This design was run with modified .lib files in place of the original ASAP7 PDK's. Gate delays, capacitances and power were changed (see the excerpt below), so these are not the results of the original ASAP7. The PDK's .lef, .gds and wire RC files are unchanged.

[config.mk]
export PLATFORM = asap7
export DESIGN_NAME = stream_mux_rr_flat
export DESIGN_NICKNAME = d
export VERILOG_FILES = /design/src/rtl/stream_mux_rr_if.sv /design/src/rtl/stream_mux_rr.sv /design/src/flat_wrapper.sv
export SDC_FILE = /design/constraint.sdc
export NUM_CORES = 1
export LEC_CHECK = 0
export ABC_CLOCK_PERIOD_IN_PS = 470
export BUFFER_PORTS_ARGS = -buffer_cell BUFx3_ASAP7_75t_R
export CAP_MARGIN = 15
export CORE_MARGIN = 1
export CORE_UTILIZATION = 40
export CORNER = TC
export DETAILED_ROUTE_END_ITERATION = 12
export GPL_TIMING_DRIVEN = 0
export PLACE_DENSITY_LB_ADDON = 0.2
export RECOVER_POWER = 25
export SKIP_CTS_REPAIR_TIMING = 1
export SYNTH_ARGS = -nofsm -noshare
export SYNTH_HDL_FRONTEND = slang
export SYNTH_SLANG_ARGS = --single-unit
export TC_NLDM_LIB_FILES = /design/modified/asap7sc7p5t_AO_RVT_TT_nldm_211120.lib /design/modified/asap7sc7p5t_INVBUF_RVT_TT_nldm_220122.lib /design/modified/asap7sc7p5t_OA_RVT_TT_nldm_211120.lib /design/modified/asap7sc7p5t_SIMPLE_RVT_TT_nldm_211120.lib /design/modified/asap7sc7p5t_SEQ_RVT_TT_nldm_220123.lib
[constraint.sdc]
# times in ps, capacitances in fF
create_clock -name clk -period 470 [get_ports clk]
set_input_delay 47 -clock clk [delete_from_list [all_inputs] [get_ports clk]]
set_output_delay 47 -clock clk [all_outputs]
set_load 1 [all_outputs]
[src/rtl/stream_mux_rr_if.sv]
// Stream mux handshake bundle: mode/sel control, N input channels and one output stream.
// The slave modport is the mux side; the master modport is the environment side.
interface stream_mux_rr_if #(
  parameter int unsigned N = 4,
  parameter int unsigned W = 8
);
  localparam int unsigned SW = $clog2(N);

  logic            mode;
  logic [SW-1:0]   sel;
  logic [N*W-1:0]  in_data;
  logic [N-1:0]    in_valid;
  logic [N-1:0]    in_ready;
  logic [W-1:0]    out_data;
  logic            out_valid;
  logic            out_ready;
  logic [SW-1:0]   out_chan;

  modport master (
    output mode, sel, in_data, in_valid, out_ready,
    input  in_ready, out_data, out_valid, out_chan
  );

  modport slave (
    input  mode, sel, in_data, in_valid, out_ready,
    output in_ready, out_data, out_valid, out_chan
  );
endinterface

[src/rtl/stream_mux_rr.sv]
// N-to-1 stream mux with one registered output stage, fixed or round-robin select.
// Round-robin mode and its pointer are only built when STREAM_MUX_RR_MODE_EN is defined.
module stream_mux_rr #(
  parameter int unsigned N = 4,
  parameter int unsigned W = 8
) (
  input logic            clk,
  input logic            rst,
  stream_mux_rr_if.slave bus
);
  localparam int unsigned SW = $clog2(N);

  logic [W-1:0]  out_data_q, out_data_d;
  logic [SW-1:0] out_chan_q, out_chan_d;
  logic          out_valid_q, out_valid_d;
  logic          load_en;
  logic          gnt_vld;
  logic [SW-1:0] gnt;
  logic [N-1:0]  rdy;

`ifdef STREAM_MUX_RR_MODE_EN
  logic [SW-1:0] ptr_q, ptr_d;
  int unsigned   idx;
`endif

  always_comb begin
    load_en = !rst && (!out_valid_q || bus.out_ready);
    gnt_vld = 1'b0;
    gnt     = bus.sel;
    if (32'(bus.sel) < N) gnt_vld = bus.in_valid[bus.sel];
`ifdef STREAM_MUX_RR_MODE_EN
    idx   = 0;
    ptr_d = ptr_q;
    if (bus.mode) begin
      gnt_vld = 1'b0;
      gnt     = '0;
      // first valid channel at or after ptr, wrapping modulo N
      for (int unsigned k = 0; k < N; k++) begin
        idx = (32'(ptr_q) + k) % N;
        if (!gnt_vld && bus.in_valid[idx]) begin
          gnt_vld = 1'b1;
          gnt     = SW'(idx);
        end
      end
      if (load_en && gnt_vld) ptr_d = (32'(gnt) == N - 1) ? '0 : gnt + 1'b1;
    end
`endif
  end

  always_comb begin
    rdy         = '0;
    out_valid_d = out_valid_q;
    out_data_d  = out_data_q;
    out_chan_d  = out_chan_q;
    if (load_en) begin
      if (gnt_vld) begin
        rdy[gnt]    = 1'b1;
        out_valid_d = 1'b1;
        out_data_d  = bus.in_data[32'(gnt) * W +: W];
        out_chan_d  = gnt;
      end else begin
        out_valid_d = 1'b0;
      end
    end
  end

  always_ff @(posedge clk) begin
    if (rst) begin
      out_valid_q <= 1'b0;
      out_data_q  <= '0;
      out_chan_q  <= '0;
`ifdef STREAM_MUX_RR_MODE_EN
      ptr_q       <= '0;
`endif
    end else begin
      out_valid_q <= out_valid_d;
      out_data_q  <= out_data_d;
      out_chan_q  <= out_chan_d;
`ifdef STREAM_MUX_RR_MODE_EN
      ptr_q       <= ptr_d;
`endif
    end
  end

  assign bus.in_ready  = rdy;
  assign bus.out_data  = out_data_q;
  assign bus.out_valid = out_valid_q;
  assign bus.out_chan  = out_chan_q;
endmodule

[src/flat_wrapper.sv]
// flat-port wrapper written by rule: the top's interface ports become plain ports
module stream_mux_rr_flat 
#(
  parameter int unsigned N = 4,
  parameter int unsigned W = 8
)
  (clk, rst, bus_mode, bus_sel, bus_in_data, bus_in_valid, bus_out_ready, bus_in_ready, bus_out_data, bus_out_valid, bus_out_chan);
  stream_mux_rr_if #(.N(N), .W(W)) bus_i ();
  input logic clk;
  input logic rst;
  input wire logic [$bits(bus_i.mode)-1:0] bus_mode;
  input wire logic [$bits(bus_i.sel)-1:0] bus_sel;
  input wire logic [$bits(bus_i.in_data)-1:0] bus_in_data;
  input wire logic [$bits(bus_i.in_valid)-1:0] bus_in_valid;
  input wire logic [$bits(bus_i.out_ready)-1:0] bus_out_ready;
  output wire logic [$bits(bus_i.in_ready)-1:0] bus_in_ready;
  output wire logic [$bits(bus_i.out_data)-1:0] bus_out_data;
  output wire logic [$bits(bus_i.out_valid)-1:0] bus_out_valid;
  output wire logic [$bits(bus_i.out_chan)-1:0] bus_out_chan;
  assign bus_i.mode = bus_mode;
  assign bus_i.sel = bus_sel;
  assign bus_i.in_data = bus_in_data;
  assign bus_i.in_valid = bus_in_valid;
  assign bus_i.out_ready = bus_out_ready;
  assign bus_in_ready = bus_i.in_ready;
  assign bus_out_data = bus_i.out_data;
  assign bus_out_valid = bus_i.out_valid;
  assign bus_out_chan = bus_i.out_chan;
  stream_mux_rr #(.N(N), .W(W)) u_core (.clk(clk), .rst(rst), .bus(bus_i));
endmodule
[asap7_excerpts/config.mk]
# Excerpt of asap7/config.mk
# The design's config.mk overrides what is set with ?=.
export DONT_USE_CELLS          = *x1p*_ASAP7* *xp*_ASAP7*
export DONT_USE_CELLS          += SDF* ICG*
export PLACE_DENSITY ?= 0.60
export MIN_ROUTING_LAYER       ?= M2
export MIN_CLK_ROUTING_LAYER   ?= M4
export MAX_ROUTING_LAYER       ?= M7
[asap7_excerpts/tech.lef]
# Excerpt of asap7/lef/asap7_tech_1x_201209.lef
LAYER M2
  TYPE ROUTING ;
  DIRECTION HORIZONTAL ;
  WIDTH 0.018 ;
  PITCH 0.045 0.036 ;
END M2
LAYER M3
  TYPE ROUTING ;
  DIRECTION VERTICAL ;
  PITCH 0.036 ;
  WIDTH 0.018 ;
END M3
LAYER M4
  TYPE ROUTING ;
  DIRECTION HORIZONTAL ;
  PITCH 0.048 ;
  WIDTH 0.024 ;
END M4
LAYER M5
  TYPE ROUTING ;
  DIRECTION VERTICAL ;
  PITCH 0.048 ;
  WIDTH 0.024 ;
END M5
LAYER M6
  TYPE ROUTING ;
  DIRECTION HORIZONTAL ;
  PITCH 0.064 ;
  WIDTH 0.032 ;
END M6
LAYER M7
  TYPE ROUTING ;
  DIRECTION VERTICAL ;
  PITCH 0.064 ;
  WIDTH 0.032 ;
  TYPE ROUTING ;
  DIRECTION VERTICAL ;
END M7
# Excerpt of asap7/lef/asap7sc7p5t_28_R_1x_220121a.lef
SITE asap7sc7p5t
  CLASS CORE ;
  SIZE 0.054 BY 0.270 ;
END asap7sc7p5t
[asap7_excerpts/setRC.tcl]
# Excerpt of asap7/setRC.tcl
# kohm/um and fF/um, for estimates until the routed wires are extracted.
set_layer_rc -layer M2 -resistance 4.62311E-02 -capacitance 1.84542E-01
set_layer_rc -layer M3 -resistance 3.63251E-02 -capacitance 1.53955E-01
set_layer_rc -layer M4 -resistance 2.03083E-02 -capacitance 1.89434E-01
set_layer_rc -layer M5 -resistance 1.93005E-02 -capacitance 1.71593E-01
set_layer_rc -layer M6 -resistance 1.18619E-02 -capacitance 1.76146E-01
set_layer_rc -layer M7 -resistance 1.25311E-02 -capacitance 1.47030E-01
set_wire_rc -signal -resistance 3.23151E-02 -capacitance 1.73323E-01
set_wire_rc -clock -resistance 5.13971E-02 -capacitance 1.44549E-01
[asap7_excerpts/modified/cells.lib]
/* modified .lib (not the original values) */
/* Excerpt of the modified library that the flow read. Cells: for some kinds of gate, the type with
   the most instances after synthesis of the first run. It also covers part of the worst setup path
   after synthesis of the first run. Delay tables are given for some arcs of that path, cut to the
   rows and columns near its slews and loads. The other tables are samples, cut to their first index
   points. Units and nominal conditions, the same in each file, are given once. Everything else is
   left out. */
/* /design/modified/asap7sc7p5t_AO_RVT_TT_nldm_211120.lib (modified) */
library (asap7sc7p5t_AO_RVT_TT_nldm_211120) {
  delay_model : table_lookup;
  capacitive_load_unit (1,ff);
  leakage_power_unit : "1pW";
  time_unit : "1ps";
  voltage_unit : "1V";
  nom_voltage : 0.7;
  lu_table_template (delay_template_7x7_x1) {
    variable_1 : input_net_transition;
    variable_2 : total_output_net_capacitance;
  }
  power_lut_template (power_template_7x7_x1) {
    variable_1 : input_transition_time;
    variable_2 : total_output_net_capacitance;
  }
  cell (AO31x2_ASAP7_75t_R) {
    area : 0.23328;
    leakage_power () {
      value : 255.82;
    }
    pin (Y) {
      direction : output;
      function : "(A1 * A2 * A3) + (B)";
      internal_power () {
        related_pin : "B";
        when : "(!A1 * !A2 * !A3)";
        rise_power (power_template_7x7_x1) {
          index_1 ("5, 10, 20");
          index_2 ("1.44, 2.88, 5.76");
          values ( \
            "0.15302, 0.162011, 0.170234", \
            "0.143475, 0.151907, 0.161512", \
            "0.132912, 0.138575, 0.146677" \
          );
        }
      }
    }
    pin (A1) {
      direction : input;
      capacitance : 1.19616;
    }
    pin (A2) {
      direction : input;
      capacitance : 1.11342;
    }
    pin (A3) {
      direction : input;
      capacitance : 1.1023;
    }
    pin (B) {
      direction : input;
      capacitance : 0.984717;
    }
  }
  cell (AOI21x1_ASAP7_75t_R) {
    area : 0.11664;
    pin (Y) {
      direction : output;
      function : "(!A1 * !B) + (!A2 * !B)";
      timing () {
        related_pin : "A1";
        timing_sense : negative_unate;
        timing_type : combinational;
        cell_rise (delay_template_7x7_x1) {
          index_1 ("20, 40");
          index_2 ("0.36, 0.72, 1.44");
          values ( \
            "13.0551, 15.1641, 18.9634", \
            "16.1281, 18.7077, 23.2262" \
          );
        }
      }
    }
    pin (A1) {
      direction : input;
      capacitance : 1.20152;
    }
    pin (A2) {
      direction : input;
      capacitance : 1.04035;
    }
    pin (B) {
      direction : input;
      capacitance : 1.22512;
    }
  }
}
/* /design/modified/asap7sc7p5t_INVBUF_RVT_TT_nldm_220122.lib (modified) */
library (asap7sc7p5t_INVBUF_RVT_TT_nldm_211120) {
  lu_table_template (delay_template_7x7_x1) {
    variable_1 : input_net_transition;
    variable_2 : total_output_net_capacitance;
  }
  cell (BUFx2_ASAP7_75t_R) {
    area : 0.0729;
    leakage_power () {
      value : 226.467;
    }
    pin (Y) {
      direction : output;
      function : "A";
      timing () {
        related_pin : "A";
        timing_sense : positive_unate;
        timing_type : combinational;
        cell_fall (delay_template_7x7_x1) {
          index_1 ("5, 10, 20");
          index_2 ("1.44, 2.88, 5.76, 11.52");
          values ( \
            "16.6221, 19.3659, 24.1025, 32.8128", \
            "18.1389, 20.9022, 25.6393, 34.3501", \
            "21.4509, 24.1372, 28.814, 37.6166" \
          );
        }
      }
    }
    pin (A) {
      direction : input;
      capacitance : 0.443452;
    }
  }
  cell (INVx1_ASAP7_75t_R) {
    area : 0.04374;
    leakage_power () {
      value : 109.991;
    }
    pin (Y) {
      direction : output;
      function : "!A";
      timing () {
        related_pin : "A";
        timing_sense : negative_unate;
        timing_type : combinational;
        cell_rise (delay_template_7x7_x1) {
          index_1 ("5, 10, 20");
          index_2 ("0.72, 1.44, 2.88");
          values ( \
            "7.94322, 11.3174, 17.9118", \
            "10.0043, 13.3583, 19.9098", \
            "13.3322, 17.5589, 24.3393" \
          );
        }
      }
    }
    pin (A) {
      direction : input;
      capacitance : 0.607529;
    }
  }
}
/* /design/modified/asap7sc7p5t_OA_RVT_TT_nldm_211120.lib (modified) */
library (asap7sc7p5t_OA_RVT_TT_nldm_211120) {
  lu_table_template (delay_template_7x7_x1) {
    variable_1 : input_net_transition;
    variable_2 : total_output_net_capacitance;
  }
  power_lut_template (power_template_7x7_x1) {
    variable_1 : input_transition_time;
    variable_2 : total_output_net_capacitance;
  }
  cell (OA211x2_ASAP7_75t_R) {
    area : 0.11664;
    leakage_power () {
      value : 228.162;
    }
    pin (Y) {
      direction : output;
      function : "(A1 * B * C) + (A2 * B * C)";
      timing () {
        related_pin : "A1";
        timing_sense : positive_unate;
        timing_type : combinational;
        cell_rise (delay_template_7x7_x1) {
          index_1 ("5, 10, 20");
          index_2 ("1.44, 2.88, 5.76");
          values ( \
            "20.5789, 23.8539, 29.3219", \
            "21.6811, 24.9602, 30.4217", \
            "24.1022, 27.3695, 32.8149" \
          );
        }
      }
      internal_power () {
        related_pin : "C";
        when : "(!A1 * A2 * B)";
        rise_power (power_template_7x7_x1) {
          index_1 ("5, 10");
          index_2 ("1.44, 2.88, 5.76");
          values ( \
            "0.293746, 0.303395, 0.315723", \
            "0.290669, 0.300535, 0.31371" \
          );
        }
      }
    }
    pin (A1) {
      direction : input;
      capacitance : 0.385593;
    }
    pin (A2) {
      direction : input;
      capacitance : 0.408357;
    }
    pin (B) {
      direction : input;
      capacitance : 0.311111;
    }
    pin (C) {
      direction : input;
      capacitance : 0.319519;
    }
  }
}
/* /design/modified/asap7sc7p5t_SIMPLE_RVT_TT_nldm_211120.lib (modified) */
library (asap7sc7p5t_SIMPLE_RVT_TT_nldm_211120) {
  lu_table_template (delay_template_7x7_x1) {
    variable_1 : input_net_transition;
    variable_2 : total_output_net_capacitance;
  }
  cell (AND2x2_ASAP7_75t_R) {
    area : 0.08748;
    leakage_power () {
      value : 337.019;
    }
    pin (Y) {
      direction : output;
      function : "(A * B)";
      timing () {
        related_pin : "A";
        timing_sense : positive_unate;
        timing_type : combinational;
        cell_rise (delay_template_7x7_x1) {
          index_1 ("5, 10");
          index_2 ("1.44, 2.88");
          values ( \
            "23.5459, 27.8878", \
            "25.0136, 29.3424" \
          );
        }
      }
    }
    pin (A) {
      direction : input;
      capacitance : 0.43016;
    }
    pin (B) {
      direction : input;
      capacitance : 0.468427;
    }
  }
  cell (NAND2x1_ASAP7_75t_R) {
    area : 0.08748;
    leakage_power () {
      value : 207.105;
    }
    pin (Y) {
      direction : output;
      function : "(!A) + (!B)";
      timing () {
        related_pin : "A";
        timing_sense : negative_unate;
        timing_type : combinational;
        cell_rise (delay_template_7x7_x1) {
          index_1 ("5, 10, 20");
          index_2 ("0.72, 1.44");
          values ( \
            "12.4525, 16.0096", \
            "14.511, 18.1848", \
            "18.9008, 22.5054" \
          );
        }
      }
    }
    pin (A) {
      direction : input;
      capacitance : 0.782245;
    }
    pin (B) {
      direction : input;
      capacitance : 0.782361;
    }
  }
  cell (NOR2x1_ASAP7_75t_R) {
    area : 0.08748;
    leakage_power () {
      value : 187.103;
    }
    pin (Y) {
      direction : output;
      function : "(!A * !B)";
      timing () {
        related_pin : "A";
        timing_sense : negative_unate;
        timing_type : combinational;
        cell_fall (delay_template_7x7_x1) {
          index_1 ("20, 40");
          index_2 ("0.72, 1.44, 2.88, 5.76");
          values ( \
            "9.97253, 11.9916, 15.547, 22.3844", \
            "13.2197, 16.0526, 20.4874, 27.5828" \
          );
        }
      }
    }
    pin (A) {
      direction : input;
      capacitance : 0.871183;
    }
    pin (B) {
      direction : input;
      capacitance : 0.884947;
    }
  }
  cell (OR2x2_ASAP7_75t_R) {
    area : 0.08748;
    pin (Y) {
      direction : output;
      function : "(A) + (B)";
      timing () {
        related_pin : "B";
        timing_sense : positive_unate;
        timing_type : combinational;
        cell_fall (delay_template_7x7_x1) {
          index_1 ("10, 20");
          index_2 ("1.44, 2.88");
          values ( \
            "30.1234, 34.4031", \
            "34.1521, 38.4326" \
          );
        }
      }
    }
    pin (A) {
      direction : input;
      capacitance : 0.390172;
    }
    pin (B) {
      direction : input;
      capacitance : 0.400988;
    }
  }
  cell (OR5x1_ASAP7_75t_R) {
    area : 0.11664;
    leakage_power () {
      value : 146.73;
    }
    pin (Y) {
      direction : output;
      function : "(A) + (B) + (C) + (D) + (E)";
      timing () {
        related_pin : "A";
        timing_sense : positive_unate;
        timing_type : combinational;
        cell_fall (delay_template_7x7_x1) {
          index_1 ("5, 10, 20");
          index_2 ("0.72, 1.44");
          values ( \
            "46.0089, 51.6913", \
            "46.994, 52.6649", \
            "49.5828, 55.2618" \
          );
        }
      }
    }
    pin (A) {
      direction : input;
      capacitance : 0.397829;
    }
    pin (B) {
      direction : input;
      capacitance : 0.361644;
    }
    pin (C) {
      direction : input;
      capacitance : 0.360365;
    }
    pin (D) {
      direction : input;
      capacitance : 0.36085;
    }
    pin (E) {
      direction : input;
      capacitance : 0.389577;
    }
  }
}
/* /design/modified/asap7sc7p5t_SEQ_RVT_TT_nldm_220123.lib (modified) */
library (asap7sc7p5t_SEQ_RVT_TT_nldm_220123) {
  lu_table_template (delay_template_7x7) {
    variable_1 : input_net_transition;
    variable_2 : total_output_net_capacitance;
  }
  power_lut_template (passive_power_template_7x1) {
    variable_1 : input_transition_time;
  }
  cell (DFFHQNx1_ASAP7_75t_R) {
    area : 0.2916;
    leakage_power () {
      value : 317.037;
    }
    pin (QN) {
      direction : output;
      function : "IQN";
      timing () {
        related_pin : "CLK";
        timing_sense : non_unate;
        timing_type : rising_edge;
        cell_rise (delay_template_7x7) {
          index_1 ("5, 10");
          index_2 ("0.72, 1.44, 2.88");
          values ( \
            "56.7316, 62.6278, 72.2308", \
            "58.8197, 64.7225, 74.3276" \
          );
        }
      }
    }
    pin (CLK) {
      direction : input;
      capacitance : 0.351305;
      internal_power () {
        when : "(!D * !QN)";
        fall_power (passive_power_template_7x1) {
          index_1 ("5, 10, 20");
          values ( \
            "0.585314, 0.581813, 0.575796" \
          );
        }
      }
    }
    pin (D) {
      direction : input;
      capacitance : 0.413528;
    }
    ff (IQN,IQNN) {
      clocked_on : "CLK";
      next_state : "!D";
    }
  }
}
(results with the modified .lib)
# Yosys cells after proc, flatten, opt, wreduce, memory -nomap -nowiden
# Index checks and enable logic that the tools add are counted.
[classes] shift=1 magnitude_cmp=2 muxes=7 reduce_logical=6
[op_table] operator="variable part select 32 x 6 -> 8 bit" n=1
[op_table] operator="2-to-1 mux 4 bit" n=2
[op_table] operator="< comparator 2 x 3 -> 1 bit, second input constant" n=1
[op_table] operator="2-to-1 mux 1 bit" n=3
[op_table] operator="binary-select mux 1 bit (select 2 bit)" n=1
[op_table] operator="demux 1 bit (select 2 bit)" n=1
[op_table] operator=">= comparator 2 x 1 -> 1 bit, second input constant" n=1
[op_table] operator="logical AND 1 bit" n=2
[op_table] operator="zero test 1 bit" n=2
[op_table] operator="AND reduction 2 bit" n=1
[op_table] operator="logical OR 1 bit" n=1
[word_totals] output_inout_bits=15 wordCells=19 register_bits=11 in_bits=42

# Longest topological paths before layout
# Gate-level depths: netlist of the first run.
[logic_depth] depth_word=6 depth_mapped=6 mapped_depth_nobuf=4

# Worst setup path after synthesis of the first run
# No wires, ideal clock.
[synth_timing] path_kind="reg-to-reg" from="register u_core.out_valid_q, in the netlist u_core.bus.out_valid" to="register u_core.out_data_q[0], in the netlist u_core.bus.out_data[0]" t_required_ps=444.3 slack_ps=249.3 stages_incl_launch_ff=6 path_buffers=1 period_less_slack_ps=220.7 setup_time_ps=25.7 arrival_ps=195.0 cell_sequence="DFFHQNx1 -> NOR2x1 -> OR2x2 -> BUFx2 -> OR5x1 -> AOI21x1"
[synth_via] elab_chain_cells=4
[synth_lines] item="from (decl)" line="stream_mux_rr.sv:15" source="logic out_valid_q, out_valid_d;"
[synth_lines] item="from (signal assigned)" line="stream_mux_rr.sv:76" source="out_valid_q <= out_valid_d;"
[synth_lines] item="zero test 1 bit" line="stream_mux_rr.sv:27" source="load_en = !rst && (!out_valid_q || bus.out_ready);"
[synth_lines] item="logical OR 1 bit" line="stream_mux_rr.sv:27"
[synth_lines] item="logical AND 1 bit" line="stream_mux_rr.sv:27"
[synth_lines] item="AND reduction 2 bit (no line)"
[synth_lines] item="to (signal assigned)" line="stream_mux_rr.sv:77" source="out_data_q <= out_data_d;"
[synth_lines] item="to (decl)" line="stream_mux_rr.sv:13" source="logic [W-1:0] out_data_q, out_data_d;"
# No other way between the ends.
# A chain may end at the register's enable or synchronous reset.

# Final worst setup path of the first run
[layout_timing] from="register u_core.out_valid_q, in the netlist u_core.bus.out_valid" to="output bus_in_ready[2]"
[layout_via] elab_chain_cells=4
[layout_lines] item="zero test 1 bit" line="stream_mux_rr.sv:27"
[layout_lines] item="logical OR 1 bit" line="stream_mux_rr.sv:27"
[layout_lines] item="logical AND 1 bit" line="stream_mux_rr.sv:27"
[layout_lines] item="2-to-1 mux 4 bit" line="stream_mux_rr.sv:55" source="if (load_en) begin"
[layout_lines] item="to (decl)" line="flat_wrapper.sv:16" source="output wire logic [$bits(bus_i.in_ready)-1:0] bus_in_ready;"
# No other way between the ends.

# Cells and area after synthesis of the first run, for the excerpt's cell types
[synth_cells_by_type] lib_cell="INVx1" n=29 area_um2=1.268
[synth_cells_by_type] lib_cell="OA211x2" n=17 area_um2=1.983
[synth_cells_by_type] lib_cell="NAND2x1" n=17 area_um2=1.487
[synth_cells_by_type] lib_cell="DFFHQNx1" n=11 area_um2=3.208
[synth_cells_by_type] lib_cell="AO31x2" n=8 area_um2=1.866
[synth_cells_by_type] lib_cell="AOI21x1" n=8 area_um2=0.933
[synth_cells_by_type] lib_cell="OR5x1" n=8 area_um2=0.933
[synth_cells_by_type] lib_cell="BUFx2" n=7 area_um2=0.510
[synth_cells_by_type] lib_cell="NOR2x1" n=4 area_um2=0.350
[synth_cells_by_type] lib_cell="AND2x2" n=3 area_um2=0.262
[synth_cells_by_type] lib_cell="OR2x2" n=1 area_um2=0.087
[synth_cells_by_type] lib_cell="other types (14)" n=21 area_um2=2.712
[synth_cells_by_type] lib_cell="all cells" n=134 area_um2=15.601

# Slew, load and delay along the worst setup path after synthesis of the first run
# No wires, ideal clock.
[synth_launch] path_kind="reg-to-reg" launch_clock_arrival_ps=0.0
[synth_arcs] lib_cell="DFFHQNx1" arc="CLK->QN" edge_in_out="rise->rise" in_slew_ps=0.0 load_cap_fF=1.45 cell_delay_ps=60.6
[synth_arcs] lib_cell="NOR2x1" arc="A->Y" edge_in_out="rise->fall" in_slew_ps=30.1 load_cap_fF=1.90 cell_delay_ps=15.3
[synth_arcs] lib_cell="OR2x2" arc="B->Y" edge_in_out="fall->fall" in_slew_ps=16.5 load_cap_fF=0.44 cell_delay_ps=29.8
[synth_arcs] lib_cell="BUFx2" arc="A->Y" edge_in_out="fall->fall" in_slew_ps=9.9 load_cap_fF=4.03 cell_delay_ps=22.7
[synth_arcs] lib_cell="OR5x1" arc="A->Y" edge_in_out="fall->fall" in_slew_ps=16.2 load_cap_fF=1.20 cell_delay_ps=52.4
[synth_arcs] lib_cell="AOI21x1" arc="A1->Y" edge_in_out="fall->rise" in_slew_ps=25.6 load_cap_fF=0.41 cell_delay_ps=14.3
[synth_path_end] arrival_ps=195.0 t_required_ps=444.3 slack_ps=249.3

(results with the modified .lib)
==> results of run 1 <==
==> how the worst max path moves through the flow <==
stage	startpoint	to	slack (ps)	depth (start not counted)
final	u_core.bus.out_valid	bus_in_ready[2]	189	5
after global routing	u_core.bus.out_valid	bus_in_ready[0]	181	5
after CTS	u_core.bus.out_valid	bus_in_ready[2]	187	5
after detailed placement	bus_sel[0]	u_core.bus.out_data[6]	219	6
after global placement	bus_sel[0]	u_core.bus.out_data[6]	219	6
after floorplan	u_core.bus.out_valid	u_core.bus.out_data[0]	249	5
==> logic make-up after synthesis <==
logic type | after synthesis | synth area share [%]
AND/OR/NAND/NOR | 40 | 24.21
AO/OA/AOI/OAI | 40 | 37.29
flip-flops | 11 | 20.56
buffers and inverters | 43 | 17.94
==> metrics by stage <==
step           power [mW]  setup slack (ps)  util [%]  instances
2_1_floorplan     0.06097             249.3         -        134
3_3_place_gp      0.07711             219.0     58.81        233
3_5_place_dp      0.07744             219.4     58.81        233
4_1_cts            0.1044             187.1     59.96        237
5_1_grt            0.1066             181.1     59.72        237
6_report           0.1031             189.1     59.72        237
==> power groups by stage <==
stage	sequential (mW)	clock, mW	combinational [mW]
2_1_floorplan	0.0339	0	0.0271
3_3_place_gp	0.0340	0	0.0431
3_5_place_dp	0.0341	0	0.0434
4_1_cts	0.0332	0.0278	0.0435
5_1_grt	0.0332	0.0289	0.0444
6_report	0.0331	0.0275	0.0425
==> placed cells by master (no fill, tap or decap), drive strengths merged, types with 2 or more instances in the layout <==
master / count
OR5: 8
AOI21: 8
INV: 31
DFFHQN: 11
AO211: 2
NOR2: 4
OA21: 3
OA211: 17
BUF: 71
AND4: 2
AND3: 3
AO31: 8
NAND2: 17
AND2: 3
==> tightest hold or removal path, delay by kind of cell <==
family        cells  cell delay [ps]
simple gates      1               22
buf+inv           2               20
==> metal layers <==
metal,up-vias,track usage (%),wire [um]
M4,30,3.563,39
M1,578,-,-
M3,69,11.94,143
M6,0,0,0
M5,0,3.995,28
M2,683,13.27,132
M7,-,0,0
==> sequential cells by signal, indices dropped and copies added (netlist names) <==
register,cells
u_core.bus.out_valid,1
u_core.bus.out_chan,2
u_core.bus.out_data,8
==> area by class of cell <==
cell class / count / area [sq um]
Clock buffer: 4 / 0.4228
Multi-Input combinational cell: 80 / 9.594
Tap cell: 44 / 1.283
Buffer: 12 / 1.371
Inverter: 31 / 1.429
Timing Repair Buffer: 55 / 4.724
Fill cell: 226 / 14.86
Sequential cell: 11 / 3.208
==> reports/summary.txt, run 1 <==
Post-synth ARST share - 0%
crit-path cells - NOR2x1 > NOR2x1 > BUFx2 > AND4x1 > BUFx3
Slowest-stage cell, CP - DFFHQNx1
Die ar. - 67.98 sq um
drt total wl - 343 um
CTS H-Tree Depth - 1
first-iteration detailed-routing DRC count - 7
hold path start - rst
commonest register cell after synthesis - DFFHQNx1
CTS tree - done
CTS root buffer - BUFx2
I/O pins - 57
syn nets - 176
Yosys top cell by area - DFFHQNx1
Die Y - 8.245 um
worst vdd ir - 1.485 mV
Post-layout nets - 236
1st-pass router iterations - 3
Sequential Power Share - 32.1%
Mapped Area - 15.60 sq um
Final Hold Viols - 0
most frequent cells after synthesis - INVx1 (29), NAND2x1 (17), OA211x2 (17)
Comb pwr share - 41.2%
CTS sink cnt - 11
cell count after synthesis - 134
vias in the first global route - 1376
switching part of the total - 23.27%
Tmin final - 280.9 ps
Min Hold Slack - 38.62 ps
pin count of the biggest net entering global routing - 11
Routed WL per cell - 1.447 um
worst hold endpoint - u_core.bus.out_valid
PortBufs - 55
top-count cell post-synth - INVx1
most used cell, CP - NOR2x1
setup_tns - 0 ps
relative slew slack - 76.91%
library cells used by synthesis - 25
Worst R2R Setup Slack - 241 ps
worst skew pair latency - 34 ps
worst path required time - 423 ps
type of origin of the critical path - flop
Pins Over Slew Limit - 0
CP Max Fanout - 10
Crit. End Element - output pin
share of layout cells above drive strength 1 - 55.44%
Synth Warn # - 1
vias per cell - 5.738
Setup Crit Path Kind - reg -> out
first-pass GRT wire length - 580 um
Layout Cell Area excl Fill - 22.03 sq um
gr ovfl total - 0
Buffers & Inverters on Critical Path - 2
hold path cells - 3
MaxCap Viol Count - 0
#FFs+latches synth - 11
Worst Path Arrival - 234 ps
f_max - 3560 MHz
DR DRC count - 0
register area share after synthesis - 20.56%
P_int - 0.07911 mW
Post-DRT Antenna Nets - 0
core area - 36.89 sq um
Worst path top cell family by delay - simple AND/OR/NAND/NOR gates
Mean Syn Cell Area - 0.1164 sq um
Starting Density - 42.29%
placer congestion estimate - 0.4997
sw power - 0.02400 mW
DP HPWL - 293.7 um
P_leak - 31.14 nW
CTS Buf Count - 3
# diodes - 0
# rows - 22
via count - 1360
clock transition at the registers of the reported paths - 16 ps
max incr delay on CP - 68 ps
Final setup viols - 0
Least-Margin Pin Slew - 73.90 ps
HP Class - in -> reg
placed cell areas - 21.70 sq um
die width - 8.245 um
synth top area cells - DFFHQNx1 (21%), OA211x2 (13%), AO31x2 (12%)
Clock Skew - 1.057 ps
Worst R2R End - u_core.bus.out_data[6]
R2R depth - 5
reg2reg start - u_core.bus.out_valid
RSZ-0062 raised after global routing - false
clock share of power - 26.6%
Longest Clk Path Bufs - 2
GRT Total Usage - 6.620%
status - complete, no violations
synth-to-layout area growth - 41.21%
Power per Cell Area - 4682 mW/mm^2
Tcrit/Tclk final - 59.76%
top cell type's share of synthesized area - 20.56%
No activity file was read; power rests on OpenSTA's default activity.
==> inputs of run 2 (changes only) <==
Settings changed: ABC_CLOCK_PERIOD_IN_PS 470 to 260.
Clock period 470 ps to 260 ps, I/O delays scaled along.
(results with the modified .lib)
==> run 2 against run 1 <==
Register-to-register slack worse by 210 ps. Via count is 0.15% lower. Non-clock buffer count stayed put. Clock-buffer cell count stayed put. Final cell count stayed put. Sequential power is 81% higher. Global-route usage stayed put. Worst setup slack worse by 180 ps. Die area stayed put. Utilization is 0.079 points higher. Critical path type unchanged. Hold slack worse by 21 ps. Largest cell class unchanged. Routed wire length stayed put.
==> reports/summary.txt, run 2 (same netlist as run 1, synthesis figures left out) <==
MaxCap Viol Count - 0 (unchanged)
Final Non-Filler Cells - 237 (unchanged)
placer congestion estimate - 0.4997 (unchanged)
vias in the first global route - 1376 (unchanged)
WL M4 - 39 um (unchanged)
CP Max Fanout - 10 (unchanged)
Power per Cell Area - 8465 mW/mm^2 (+81%)
CP Depth - 5 (unchanged)
Buffers & Inverters on Critical Path - 2 (unchanged)
CTS H-Tree Depth - 1 (unchanged)
core area - 36.89 sq um (unchanged)
vias per cell - 5.730 (-0.15%)
Die ar. - 67.98 sq um (unchanged)
P_leak - 31.29 nW (+0.48%)
CTS sink cnt - 11 (unchanged)
CTS Buf Count - 3 (unchanged)
DP HPWL - 293.7 um (unchanged)
f_max - 3981 MHz
Final setup viols - 0 (unchanged)
hold path cells - 3 (unchanged)
1st-pass router iterations - 3 (unchanged)
Worst Path Arrival - 225 ps (-9 ps)
worst skew pair latency - 34 ps (about the same)
Largest register FFs - 8 (unchanged)
clock transition at the registers of the reported paths - 16 ps (about the same)
R2R depth - 5 (unchanged)
CTS tree - done
most common cell after layout, fill and taps aside - BUFx3
Longest Clk Path Bufs - 2 (unchanged)
gr ovfl total - 0 (unchanged)
worst vdd ir - 2.687 mV (+81%)
Tcrit/Tclk final - 96.61%
die width - 8.245 um (unchanged)
status - complete, no violations
drt total wl - 343 um (unchanged)
DR DRC count - 0 (unchanged)
CTS root buffer - BUFx2
Least-Margin Pin Slew - 73.90 ps (unchanged)
synth-to-layout area growth - 41.40%
Setup Crit Path Kind - reg -> out
Min Hold Slack - 17.63 ps (-20.99 ps)
first-pass GRT wire length - 580 um (unchanged)
Slowest-stage cell, CP - DFFHQNx1
RSZ-0062 raised after global routing - false
Final Worst Setup Slack - 8.808 ps (-180.3 ps)
Place WS - 29.57 ps (-189.8 ps)
via count - 1358 (-0.15%)
fill count - 224 (-0.88%)
share of layout cells above drive strength 1 - 55.44% (unchanged)
M2 Wirelength - 132 um (unchanged)
Inst Count DP - 233 (unchanged)
first-iteration detailed-routing DRC count - 7 (unchanged)
Pins Over Slew Limit - 0 (unchanged)
# rows - 22 (unchanged)
Routed WL per cell - 1.447 um (unchanged)
Final Hold Viols - 0 (unchanged)
worst path required time - 234 ps (-189 ps)
max incr delay on CP - 68 ps (about the same)
Post-layout nets - 236 (unchanged)
type of origin of the critical path - flop
I/O pins - 57 (unchanged)
most frequent cells in the layout - BUFx3 (52), INVx1 (29), NAND2x1 (17), OA211x2 (17), BUFx2 (14)
Power, Total - 0.1867 mW (+81%)
Starting Density - 42.29% (unchanged)
# diodes - 0 (unchanged)
Sequential Area - 3.208 sq um (unchanged)
pin count of the biggest net entering global routing - 11 (unchanged)
M3 WL post-DR - 143 um (unchanged)
HP Class - in -> reg
crit-path cells - NOR2x1 > NOR2x1 > BUFx3 > AND4x1 > BUFx3
Crit. End Element - output pin
PortBufs - 55 (unchanged)
relative slew slack - 76.91% (unchanged)
Die Y - 8.245 um (unchanged)
Worst path top cell family by delay - simple AND/OR/NAND/NOR gates
Post-DRT Antenna Nets - 0 (unchanged)
Tmin final - 251.2 ps
Clock Skew - 1.053 ps (-0.004180 ps)
GRT Total Usage - 6.620% (unchanged)
footprint of the multi-input gates - 9.594 sq um (unchanged)
run 2: through the flow:
| stage | util [%] | instance area (sq um) | setup TNS (ps) |
|---|---|---|---|
| 2_1_floorplan | - | 15.60 | 0 |
| 3_3_place_gp | 58.81 | 21.70 | 0 |
| 3_5_place_dp | 58.81 | 21.70 | 0 |
| 4_1_cts | 59.96 | 22.12 | -2.854 |
| 5_1_grt | 59.80 | 22.06 | 0 |
| 6_report | 59.80 | 22.06 | 0 |
run 2: final cells by class:
class | count | area share, %
inverters | 31 | 6.477
multi-input cells | 80 | 43.49
well taps | 44 | 5.816
clock buffers | 4 | 1.917
plain buffers | 12 | 6.279
flip-flops and latches | 11 | 14.54
repair buffers | 55 | 21.48
run 2: layer usage:
metal	track usage [%]	vias up	share of wire (%)
M1	-	578	-
M2	13.27	681	38
M3	11.94	69	42
M4	3.563	30	11
M5	3.995	0	8.2
M6	0	0	0
M7	0	-	0
run 2: final timing paths:
kind                                             start                endpoint  slack [ps]
worst max-delay path              u_core.bus.out_valid         bus_in_ready[2]           9
worst max register to register    u_core.bus.out_valid  u_core.bus.out_data[6]          31
worst min register to register  u_core.bus.out_chan[1]  u_core.bus.out_chan[1]          74
worst min-delay path                               rst    u_core.bus.out_valid          18
run 2: where the power goes:
part	internal (mW)	switching (mW)
Clock	0.0354	0.0142
Sequential	0.0572	0.00273
Combinational	0.0507	0.0264
Total	0.143	0.0434
run 2: worst register-to-register path: cells and delay by family, from the launching register on:
| kind | cells | stage delay (ps) |
|---|---|---|
| AO/OA/AOI/OAI | 1 | 16 |
| AND/OR/NAND/NOR | 3 | 105 |
| flip-flops | 1 | 68 |
| buffers and inverters | 1 | 25 |
==> inputs of run 3 (changes only) <==
Settings changed: CORE_ASPECT_RATIO from default to 0.6.
(results with the modified .lib)
==> run 3 against run 2 <==
Design area fell by 1.9%. Register-to-register slack worse by 2 ps. Sequential share of layout area rose by 0.27 points. First-iteration DRC count up 29%. Utilization shrank 0.78 points. Non-clock buffer count did not move. Worst setup slack got worse by 0.30 ps. Clock-buffer cell count stayed put. Routed wire length increased by 5.2%.
==> reports/summary.txt, run 3 (same netlist as run 1, synthesis figures left out) <==
# rows - 17 (-23%)
Inst Count DP - 223 (-4.3%)
pin count of the biggest net entering global routing - 11 (unchanged)
placed cell areas - 21.40 sq um (-1.3%)
first-pass GRT wire length - 589 um (+1.6%)
relative slew slack - 75.30% (-1.6 points)
synth-to-layout area growth - 38.78%
Worst Path Arrival - 225 ps (about the same)
Comb pwr share - 45.3% (+4.0 points)
via count - 1409 (+3.8%)
Tmin final - 251.5 ps (+0.3013 ps)
MaxCap Viol Count - 0 (unchanged)
1st-pass router iterations - 2 (-1)
vias per cell - 6.207 (+8.3%)
Layout Cell Area excl Fill - 21.65 sq um (-1.9%)
Die ar. - 68.79 sq um (+1.2%)
CTS root buffer - BUFx2
P_leak - 30.83 nW (-1.5%)
Crit. End Element - output pin
CP Max Fanout - 10 (unchanged)
Longest Clk Path Bufs - 2 (unchanged)
Sequential Power Share - 34.9% (+2.8 points)
die width - 10.06 um (+22%)
Final setup viols - 0 (unchanged)
gr ovfl total - 0 (unchanged)
share of layout cells above drive strength 1 - 55.44% (unchanged)
Power per Cell Area - 7948 mW/mm^2 (-6.1%)
f_max - 3976 MHz (-0.12%)
P_int - 0.1279 mW (-11%)
DP HPWL - 307.8 um (+4.8%)
CTS sink cnt - 11 (unchanged)
Post-DRT Antenna Nets - 0 (unchanged)
vias in the first global route - 1483 (+7.8%)
CTS tree - done
CTS Buf Count - 3 (unchanged)
switching part of the total - 25.68% (+2.4 points)
Final Non-Filler Cells - 227 (-4.2%)
GRT Total Usage - 6.741% (+0.12 points)
CTS H-Tree Depth - 1 (unchanged)
clock transition at the registers of the reported paths - 17 ps (about the same)
Least-Margin Pin Slew - 79.04 ps (+5.134 ps)
Post-layout nets - 236 (unchanged)
# diodes - 0 (unchanged)
Largest register FFs - 8 (unchanged)
Tcrit/Tclk final - 96.73% (+0.12 points)
Routed WL per cell - 1.590 um (+9.9%)
worst path required time - 234 ps (about the same)
post-layout util - 59.02% (-0.78 points)
status - complete, no violations
Setup Crit Path Kind - reg -> out
sw power - 0.04419 mW (+1.8%)
placer congestion estimate - 0.5361 (+7.3%)
PortBufs - 55 (unchanged)
HP Class - in -> reg
Pins Over Slew Limit - 0 (unchanged)
RSZ-0062 raised after global routing - false
core area - 36.68 sq um (-0.55%)
Die Y - 6.837 um (-17%)
first-iteration detailed-routing DRC count - 9 (+2)
drt total wl - 361 um (+5.2%)
DR DRC count - 0 (unchanged)
type of origin of the critical path - flop
most common cell after layout, fill and taps aside - BUFx3
I/O pins - 57 (unchanged)
Clock Skew - 2.124 ps (+1.071 ps)
Final Hold Viols - 0 (unchanged)
worst vdd ir - 1.968 mV (-27%)
Starting Density - 42.53% (+0.24 points)
clock share of power - 19.9% (-6.7 points)
most frequent cells in the layout - BUFx3 (50), INVx1 (29), NAND2x1 (17), OA211x2 (17), BUFx2 (16)
worst skew pair latency - 34 ps (about the same)
run 3: changes by cell type in the layout (fill, tap and decap cells not counted):
cell	before	now
BUFx10	1	0
BUFx2	14	16
BUFx3	52	50
BUFx4f	0	1
run 3: area by class of cell:
cell class / count / area (sq um)
Fill cell: 226 / 15.03
Multi-Input combinational cell: 80 / 9.594
Timing Repair Buffer: 55 / 4.724
Sequential cell: 11 / 3.208
Inverter: 31 / 1.429
Buffer: 12 / 1.414
Tap cell: 34 / 0.9914
Clock buffer: 4 / 0.2916
run 3: worst max-delay path, cell delays in order (launching register included):
cell and delay (ps):
DFFHQNx1 68, NOR2x1 17, NOR2x1 19, BUFx4f 29
AND4x1 39, BUFx3 17
run 3: worst paths after layout:
check | from | endpoint | slack, ps | depth (start not counted)
worst max-delay path | u_core.bus.out_valid | bus_in_ready[0] | 9 | 5
worst max register to register | u_core.bus.out_valid | u_core.bus.out_data[5] | 29 | 5
worst min register to register | u_core.bus.out_chan[0] | u_core.bus.out_chan[0] | 76 | 2
worst min-delay path | rst | u_core.bus.out_valid | 17 | 3
run 3: through the flow:
| stage | hold WS [ps] | setup WS (ps) | total power [mW] | setup TNS (ps) |
|---|---|---|---|---|
| after global routing | 17.67 | 0.6415 | 0.1774 | 0 |
| final | 16.95 | 8.506 | 0.1721 | 0 |
| after global placement | 56.68 | 30.14 | 0.1396 | 0 |
| after detailed placement | 57.38 | 27.64 | 0.1404 | 0 |
| after CTS | 17.40 | -4.263 | 0.1729 | -7.587 |
| after floorplan | 39.14 | 39.26 | 0.1102 | 0 |
run 3: per-layer routing:
layer | wire, um | up-vias | part of all wire, % | track usage [%]
M1 | - | 578 | - | -
M2 | 139 | 702 | 39 | 14.03
M3 | 156 | 97 | 43 | 13.27
M4 | 40 | 32 | 11 | 3.537
M5 | 25 | 0 | 6.9 | 2.022
M6 | 0 | 0 | 0 | 0
M7 | 0 | - | 0 | 0
run 3: power groups by stage:
stage               registers, mW  clock network (mW)  logic [mW]
CTS                        0.0600              0.0338      0.0790
finish                     0.0600              0.0342      0.0779
global placement           0.0615                   0      0.0781
detailed placement         0.0616                   0      0.0788
global route               0.0601              0.0361      0.0811
floorplan                  0.0613                   0      0.0489
